[config.mk]
export PLATFORM = asap7
export DESIGN_NAME = rb_drain_seq
export DESIGN_NICKNAME = d
export VERILOG_FILES = /design/src/rtl/rb_drain_seq_pkg.sv /design/src/rtl/sync_fwft_fifo.sv /design/src/rtl/rb_drain_seq.sv
export SDC_FILE = /design/constraint.sdc
export NUM_CORES = 1
export LEC_CHECK = 0
export ABC_AREA = 1
export BUFFER_PORTS_ARGS = -buffer_cell BUFx2_ASAP7_75t_R
export CAP_MARGIN = 20
export CORE_MARGIN = 0.5
export CORE_UTILIZATION = 55
export CORNER = TC
export CTS_BUF_LIST = BUFx8_ASAP7_75t_R BUFx16f_ASAP7_75t_R
export DETAILED_ROUTE_END_ITERATION = 8
export PLACE_DENSITY = 0.87
export SETUP_SLACK_MARGIN = 50.0
export SLEW_MARGIN = 20
export SYNTH_ARGS = -nofsm -noshare
export SYNTH_HDL_FRONTEND = slang
export SYNTH_SLANG_ARGS = --single-unit
[constraint.sdc]
# times in ps, capacitances in fF
create_clock -name clk -period 1204 [get_ports clk]
set_clock_uncertainty 20 [all_clocks]
set_input_delay 180.6 -clock clk [delete_from_list [all_inputs] [get_ports clk]]
set_output_delay 180.6 -clock clk [all_outputs]
set_load 1 [all_outputs]
[src/rtl/rb_drain_seq_pkg.sv]
// Shared definitions for the reduce-buffer drain sequencer: default
// parameters, FSM state encoding and the burst-length clamp helper.
package rb_drain_seq_pkg;

    localparam int unsigned DEF_DATA_WIDTH        = 64;
    localparam int unsigned DEF_ADDR_WIDTH        = 12;
    localparam int unsigned DEF_POWER_WIDTH       = 4;
    localparam int unsigned DEF_BRAM_READ_LATENCY = 2;
    // Skid entries beyond the read latency: one for the word on the output, one of slack.
    localparam int unsigned DEF_FIFO_SLACK        = 2;

    typedef enum logic [1:0] {
        ST_IDLE  = 2'd0,
        ST_READ  = 2'd1,
        ST_DRAIN = 2'd2,
        ST_DONE  = 2'd3
    } drain_state_e;

    // A burst can never be longer than the address space it walks.
    function automatic int unsigned eff_power(input int unsigned n, input int unsigned aw);
        return (n > aw) ? aw : n;
    endfunction

endpackage

[src/rtl/sync_fwft_fifo.sv]
// Synchronous first-word-fall-through FIFO; the head word is presented
// directly from storage and reads as zero while the FIFO is empty.
module sync_fwft_fifo #(
    parameter int unsigned WIDTH = 8,
    parameter int unsigned DEPTH = 4
) (
    input  logic                       clk,
    input  logic                       rst,
    input  logic                       push_i,
    input  logic [WIDTH-1:0]           data_i,
    input  logic                       pop_i,
    output logic [WIDTH-1:0]           data_o,
    output logic                       valid_o,
    output logic [$clog2(DEPTH+1)-1:0] count_o
);

    localparam int unsigned PTR_W = (DEPTH > 1) ? $clog2(DEPTH) : 1;
    localparam int unsigned CNT_W = $clog2(DEPTH + 1);

    logic [WIDTH-1:0] mem_q [DEPTH];
    logic [PTR_W-1:0] wr_ptr_q;
    logic [PTR_W-1:0] rd_ptr_q;
    logic [CNT_W-1:0] count_q;
    logic             do_push_c;
    logic             do_pop_c;

    function automatic logic [PTR_W-1:0] ptr_inc(input logic [PTR_W-1:0] p);
        return (p == PTR_W'(DEPTH - 1)) ? '0 : p + PTR_W'(1);
    endfunction

    // A push into a full FIFO is only accepted when the head leaves in the same cycle.
    always_comb begin
        do_pop_c  = pop_i && (count_q != '0);
        do_push_c = push_i && ((count_q != CNT_W'(DEPTH)) || do_pop_c);
    end

    always_ff @(posedge clk) begin
        if (do_push_c) begin
            mem_q[wr_ptr_q] <= data_i;
        end
    end

    always_ff @(posedge clk) begin
        if (rst) begin
            wr_ptr_q <= '0;
            rd_ptr_q <= '0;
            count_q  <= '0;
        end else begin
            if (do_push_c) begin
                wr_ptr_q <= ptr_inc(wr_ptr_q);
            end
            if (do_pop_c) begin
                rd_ptr_q <= ptr_inc(rd_ptr_q);
            end
            if (do_push_c && !do_pop_c) begin
                count_q <= count_q + CNT_W'(1);
            end else if (do_pop_c && !do_push_c) begin
                count_q <= count_q - CNT_W'(1);
            end
        end
    end

    assign valid_o = (count_q != '0);
    assign data_o  = valid_o ? mem_q[rd_ptr_q] : '0;
    assign count_o = count_q;

endmodule

[src/rtl/rb_drain_seq.sv]
// Streams a 2^n-word burst out of the reduce buffer: issues credit-limited
// BRAM reads, tracks them through the read latency and drains a skid FIFO.
module rb_drain_seq
    import rb_drain_seq_pkg::*;
#(
    parameter int unsigned DATA_WIDTH        = DEF_DATA_WIDTH,
    parameter int unsigned ADDR_WIDTH        = DEF_ADDR_WIDTH,
    parameter int unsigned POWER_WIDTH       = DEF_POWER_WIDTH,
    parameter int unsigned BRAM_READ_LATENCY = DEF_BRAM_READ_LATENCY,
    parameter int unsigned FIFO_DEPTH        = BRAM_READ_LATENCY + DEF_FIFO_SLACK
) (
    input  logic                    clk,
    input  logic                    rst,
    input  logic                    i_en,
    input  logic                    i_start,
    input  logic [POWER_WIDTH-1:0]  i_n,
    input  logic [ADDR_WIDTH-1:0]   i_base_addr,
    output logic                    o_rden_rb,
    output logic [ADDR_WIDTH-1:0]   o_rdaddr_rb,
    input  logic [4*DATA_WIDTH-1:0] i_data_rb,
    output logic [4*DATA_WIDTH-1:0] o_data,
    output logic                    o_valid,
    input  logic                    i_ready,
    output logic                    o_last,
    output logic                    o_busy,
    output logic                    o_done
);

    localparam int unsigned WORD_W = 4 * DATA_WIDTH;
    localparam int unsigned CNT_W  = ADDR_WIDTH + 1;
    localparam int unsigned OCC_W  = $clog2(FIFO_DEPTH + 1);
    localparam int unsigned CR_W   = $clog2(FIFO_DEPTH + BRAM_READ_LATENCY + 2) + 1;

    drain_state_e                 state_q;
    logic [ADDR_WIDTH-1:0]        base_q;
    logic [CNT_W-1:0]             total_q;
    logic [CNT_W-1:0]             issue_cnt_q;
    logic [CNT_W-1:0]             xfer_cnt_q;
    logic                         rden_q;
    logic [ADDR_WIDTH-1:0]        rdaddr_q;
    logic [BRAM_READ_LATENCY-1:0] tag_q;
    logic                         busy_q;
    logic                         done_q;

    logic                         fifo_valid;
    logic [WORD_W-1:0]            fifo_data;
    logic [OCC_W-1:0]             fifo_cnt;
    logic                         push_c;
    logic                         pop_c;
    logic                         issue_c;
    logic                         last_word_c;
    logic [CR_W-1:0]              committed_c;

    // Reads already committed to the FIFO: words held plus reads in flight,
    // less the word leaving this cycle, so steady state sustains one per cycle.
    always_comb begin
        committed_c = CR_W'(fifo_cnt) + CR_W'(rden_q);
        for (int i = 0; i < int'(BRAM_READ_LATENCY); i++) begin
            committed_c = committed_c + CR_W'(tag_q[i]);
        end
        if (pop_c) begin
            committed_c = committed_c - CR_W'(1);
        end
    end

    always_comb begin
        pop_c       = fifo_valid && i_ready;
        push_c      = tag_q[BRAM_READ_LATENCY-1];
        last_word_c = (xfer_cnt_q == total_q - CNT_W'(1));
        issue_c     = (state_q == ST_READ) && i_en && (committed_c < CR_W'(FIFO_DEPTH));
    end

    always_ff @(posedge clk) begin
        if (rst) begin
            state_q     <= ST_IDLE;
            base_q      <= '0;
            total_q     <= '0;
            issue_cnt_q <= '0;
            xfer_cnt_q  <= '0;
            rden_q      <= 1'b0;
            rdaddr_q    <= '0;
            tag_q       <= '0;
            busy_q      <= 1'b0;
            done_q      <= 1'b0;
        end else begin
            rden_q   <= issue_c;
            tag_q[0] <= rden_q;
            for (int i = 1; i < int'(BRAM_READ_LATENCY); i++) begin
                tag_q[i] <= tag_q[i-1];
            end
            busy_q <= (state_q == ST_READ) || (state_q == ST_DRAIN);
            done_q <= 1'b0;
            if (issue_c) begin
                rdaddr_q <= base_q + issue_cnt_q[ADDR_WIDTH-1:0];
            end
            if (pop_c) begin
                xfer_cnt_q <= xfer_cnt_q + CNT_W'(1);
            end

            case (state_q)
                ST_IDLE: begin
                    if (i_start) begin
                        base_q      <= i_base_addr;
                        total_q     <= CNT_W'(1) << eff_power(32'(i_n), ADDR_WIDTH);
                        issue_cnt_q <= '0;
                        xfer_cnt_q  <= '0;
                        state_q     <= ST_READ;
                    end
                end
                ST_READ: begin
                    if (issue_c) begin
                        issue_cnt_q <= issue_cnt_q + CNT_W'(1);
                        if (issue_cnt_q == total_q - CNT_W'(1)) begin
                            state_q <= ST_DRAIN;
                        end
                    end
                end
                ST_DRAIN: begin
                    if (pop_c && last_word_c) begin
                        done_q  <= 1'b1;
                        state_q <= ST_DONE;
                    end
                end
                ST_DONE: begin
                    state_q <= ST_IDLE;
                end
                default: begin
                    state_q <= ST_IDLE;
                end
            endcase
        end
    end

    sync_fwft_fifo #(
        .WIDTH (WORD_W),
        .DEPTH (FIFO_DEPTH)
    ) u_fifo (
        .clk     (clk),
        .rst     (rst),
        .push_i  (push_c),
        .data_i  (i_data_rb),
        .pop_i   (pop_c),
        .data_o  (fifo_data),
        .valid_o (fifo_valid),
        .count_o (fifo_cnt)
    );

    assign o_rden_rb   = rden_q;
    assign o_rdaddr_rb = rdaddr_q;
    assign o_data      = fifo_data;
    assign o_valid     = fifo_valid;
    assign o_last      = fifo_valid && last_word_c;
    assign o_busy      = busy_q;
    assign o_done      = done_q;

endmodule
Word-level counts from Yosys, hierarchy flattened
Memory sizes are Yosys's and may differ from the RTL's. A register that Yosys moved wholly into a read port is not among the register bits.
Cells that the tools add are included.
{"block": "op_classes", "addsub": 12, "mul": 0, "div": 0, "n_lt_le_gt_ge": 2, "eq_ne": 12, "n_shift": 1, "muxes": 23, "bitwise": 1, "n_reduce_logical": 21}
{"op": "$mux W256", "n": 1}
{"op": "$mux W13", "n": 5}
{"op": "$add A13 B1 Y13 const B", "n": 2}
{"op": "$eq A13 B13 Y1", "n": 2}
{"op": "$pmux W13 S2", "n": 1}
{"op": "$mux W2", "n": 8}
{"op": "$shl A1 B4 Y13 const A", "n": 1}
{"op": "$sub A13 B1 Y13 const B", "n": 1}
{"op": "$add A12 B12 Y12", "n": 1}
{"op": "$logic_and A1 B1 Y1", "n": 9}
{"op": "$add A4 B1 Y4", "n": 2}
{"op": "$eq A2 B2 Y1 const B", "n": 4}
{"op": "$mux W4", "n": 2}
{"op": "$pmux W2 S4", "n": 1}
{"op": "$mux W3", "n": 2}
{"op": "$add A2 B1 Y2 const B", "n": 2}
{"op": "$add A3 B1 Y4", "n": 1}
{"op": "$gt A4 B4 Y1 const B", "n": 1}
{"op": "$lt A4 B3 Y1 const B", "n": 1}
{"op": "$ne A2 B1 Y1 const B", "n": 2}
{"op": "$ne A2 B2 Y1 const B", "n": 2}
{"op": "$reduce_and A4 Y1", "n": 1}
{"op": "$reduce_bool A2 Y1", "n": 2}
{"op": "$sub A4 B1 Y4 const B", "n": 1}
{"op": "13 further kinds", "n": 17}
{"block": "totals", "regBits": 77, "latch_bits": 0, "mem_bits_rw": 1024, "rom_bits": 0, "input_bits": 277, "out_inout_bits": 273, "elab_cells": 86, "n_memories": 1}
{"memory": "u_fifo.mem_q", "words": 4, "width": 256, "rd": 1, "rd_ports_with_merged_regs": 1, "wr": 1, "line_no": "sync_fwft_fifo.sv:20", "rtl": "logic [WIDTH-1:0] mem_q [DEPTH];"}

Logic depth before layout (Yosys ltp)
{"block": "logic_depth", "word_depth": 9, "depth_mapped": 16, "depth_no_buf": 15}

Cells and area by module
A second synthesis with hierarchy kept.
{"block": "unflattened", "hier_cells": 5430, "area_unflattened_um2": 709.375}
{"mod": "sync_fwft_fifo", "n_inst": 1, "cells_per_inst": 4834, "area_per_inst_um2": 637.919, "seq_area_each_um2": 301.223}
{"mod": "rb_drain_seq", "n_inst": 1, "cells_per_inst": 596, "area_per_inst_um2": 71.457, "seq_area_each_um2": 20.412}

Worst setup path after synthesis
Ideal clock, no wire load.
{"block": "synth_path", "kind": "reg-to-output", "start": "reg total_q[0]", "end": "out o_last", "arrival_time_ps": 330.6, "required_time_ps": 1003.4, "path_slack_ps": 672.8, "path_stages_with_launch": 12, "n_path_buf": 1, "path_cell_list": "DFFHQNx1 BUFx4f NAND2x2 NOR2x1 NAND3x1 OAI21x1 INVx1 NOR2x1 XOR2x2 NAND2x1 OR4x1 NOR2x1"}
{"block": "synth_between", "elab_chain_cells": 3}
{"element": "start, declared", "line_no": "rb_drain_seq.sv:36", "rtl": "logic [CNT_W-1:0] total_q;"}
{"element": "start signal, assigned", "line_no": "rb_drain_seq.sv:104", "rtl": "total_q <= CNT_W'(1) << eff_power(32'(i_n), ADDR_WIDTH);"}
{"element": "$sub A13 B1 Y13", "line_no": "rb_drain_seq.sv:69", "rtl": "last_word_c = (xfer_cnt_q == total_q - CNT_W'(1));"}
{"element": "$eq A13 B13 Y1", "line_no": "rb_drain_seq.sv:69"}
{"element": "$logic_and A1 B1 Y1", "line_no": "rb_drain_seq.sv:152", "rtl": "assign o_last = fifo_valid && last_word_c;"}
{"element": "end, declared", "line_no": "rb_drain_seq.sv:24", "rtl": "output logic o_last,"}
Every way passes these cells.

==> impl_metrics.yaml <==
routing:
  antenna_left: 0
  drt-total-wl_mm: 15.0
  wl_per_cell_um: 2.49
  first_iter_violations: 1090
  drcViolationCount: 0
  vias: 48800
  dr.pass1.iters: 5
  vias_per_cell: 8.13
placement:
  gp_congestion: 0.590
  portBuffers: 549
  dp_hpwl_mm: 9.42
  postPlaceCellArea_um2: 734
synthesis:
  syn_inst: 5396
  seq_area_frac_synth: 0.453
  synth_cell_types: 32
  synth-seq-cells: 1103
  syn-num-nets: 5679
  async_flop_share: 0
  netlist_area_um2: 709
  avgSynthCellArea_um2: 0.131
  ys.flop_type: "DFFHQNx1"
  ys_warn_count: 1
worst_setup_path:
  critPathRequiredTime_ps: 1003
  critPathCaptureType: "output port"
  start_kind: "flip-flop"
  critical_path_class: "reg2out"
  cp_max_fo: 101
  cp_data_arrival_time_ps: 813
sta:
  grt_setup_unrepaired: "no"
  fin_crit_ps: 1013
  fin_setup_tns_ps: 0
  timing.slew.headroom: 0.0228
  fmax_mhz: 987
  worst_slew_pin_slew_ps: 313
  period_share: 0.842
  setup_viol_count_final: 0
  finalHoldViolCount: 0
  slew_viol_final: 0
final_layout:
  drive_gt1_frac: 0.234
  antenna_cells: 0
  final_nets: 5908
  fin_area_um2: 766
  nFillCells: 5977
  area_delta_synth_final_pct: 8.01
clocking:
  cts_hold_buf: 0
  cts_sinks: 1103
  cts_max_level: 2
  cts_inserted_buffers: 57
  post-cts-setup-buffers: 0
  cts_root_buffer: "BUFx8"
  cts_resized: 0
  clkTransAtPathRegs_ps: 19
  clk_latency_ps: 111
  cts_max_path_buffers: 3
  tritoncts: "done"
pwr:
  max-vdd-ir-drop_mv: 2.52
  switching_share: 0.347
  p_leak_uw: 0.695
  p_per_area_mw_per_mm2: 5350
  p_clk_frac: 0.189
  combPwrFrac: 0.445
  p_int_uw: 2680
  p_switching_uw: 1420
  pwr-share-seq: 0.366
floorplan:
  pin_count: 550
  fp.dieH_um: 36.9
  die_x_um: 36.9
  initial_core_util: 0.555
  coreArea_mm2: 0.00128
  die-area_mm2: 0.00136
  rows: 132
grt:
  grt-busiest-layer: "M2"
  use_m4: 0.0360
  overflow: 0
  grt_max_degree: 149
  grt_pass1_wl_mm: 23.0
  track_usage: 0.128
  gr-usage-m2: 0.297
  m3_usage: 0.256
  grt_pass1_vias: 43700
run:
  cap_violations: 0
status:
  status: "complete, no violations"
worst_hold_path:
  min_path_type: "reg2reg"
critical path: stages, from the launching register on:
cell	delay [ps]
DFFHQNx3	134
BUFx10	64
BUFx24	79
BUFx10	72
BUFx24	41
AO21x1	42
AO21x1	26
AOI21x1	12
BUFx2	27
cell usage in the layout, fill, tap and decap left out, drive strengths merged, types with 13 or more instances in the layout:
master | synthesis | layout
AOI21 | 290 | 290
OAI21 | 26 | 26
OA21 | 546 | 546
AND2 | 23 | 23
AO32 | 13 | 13
NAND2 | 583 | 583
BUF | 443 | 687
AND3 | 33 | 33
XOR2 | 22 | 22
AO21 | 1564 | 1564
DFFHQN | 1103 | 1103
NOR2 | 579 | 579
INV | 104 | 134
worst paths after layout:
kind | end | slack [ps] | cells after the start | start
max | o_data[143] | 191 | 8 | flip-flop
min | issue_cnt_q[3]$_SDFFE_PP0P_ | 41 | 1 | issue_cnt_q[3]$_SDFFE_PP0P_
max reg2reg | u_fifo.mem_q[0][56]$_DFFE_PP_ | 608 | 10 | u_fifo.count_o[0]$_SDFFE_PP0P_
min reg2reg | issue_cnt_q[3]$_SDFFE_PP0P_ | 41 | 1 | issue_cnt_q[3]$_SDFFE_PP0P_
through the flow:
step | instances | utilization | hold WS, ps | power [uW] | setup slack, ps
finish | 6004 | 0.600 | 41.1 | 4100 | 191
global route | 6004 | 0.600 | 42.7 | 4220 | 233
CTS | 5988 | 0.594 | 41.4 | 4080 | 342
detailed placement | 5881 | 0.575 | 41.0 | 3330 | 472
global placement | 5878 | 0.574 | 40.3 | 3320 | 425
floorplan | 5396 | - | 37.7 | 2850 | 673
logic make-up after synthesis:
| group | after synthesis | synth area share |
|---|---|---|
| xor gates and xnor gates | 28 | 0.00633 |
| DFF | 1103 | 0.453 |
| adders and majority gates | 6 | 0.00173 |
| AOI/OAI and AO/OA | 2459 | 0.329 |
| and+or+nand+nor | 1253 | 0.157 |
| buffers and inverters | 547 | 0.0523 |
sequential cells by signal (all words and copies together) (netlist names), 3 cells and up, named ones only:
name	count
total_q	13
base_q	12
xfer_cnt_q	13
issue_cnt_q	13
u_fifo.mem_q	1024
o_rdaddr_rb	12
u_fifo.count_o	3
layout make-up:
type                       instances  area [um2]  area share
inverter                         104        4.65     0.00607
tap                              331        9.65      0.0126
timing repair buffer             613        54.7      0.0714
sequential                      1103         322       0.420
clock inverter                    33        2.99     0.00390
multi-input combinational       3746         351       0.458
clock buffer                      74        21.8      0.0285
synthesized netlist by cell type (12+ instances only):
| cell type | count | share of area |
|---|---|---|
| DFFHQNx1 | 1103 | 0.45 |
| NAND2x1 | 580 | 0.072 |
| AOI21x1 | 290 | 0.048 |
| INVx1 | 103 | 0.0064 |
| OAI21x1 | 26 | 0.0043 |
| AO32x1 | 13 | 0.0021 |
| OA21x2 | 546 | 0.079 |
| OA211x2 | 12 | 0.0020 |
| AND2x2 | 23 | 0.0028 |
| AND3x1 | 33 | 0.0041 |
| NOR2x1 | 576 | 0.071 |
| BUFx2 | 437 | 0.045 |
| AO21x1 | 1564 | 0.19 |
| XOR2x2 | 22 | 0.0050 |
metal layers:
layer	up-vias	routed length, um
M1	18700	-
M2	26400	5270
M3	3129	7180
M4	498	1820
M5	8	698
M6	0	0
M7	-	0
power by group through the flow:
stage	Combinational, uW	Clock [uW]	Sequential [uW]
detailed placement	1800	0	1540
global placement	1790	0	1530
finish	1830	774	1500
CTS	1810	777	1500
floorplan	1340	0	1510
global route	1900	807	1510
(Power assumes the default switching activity.)
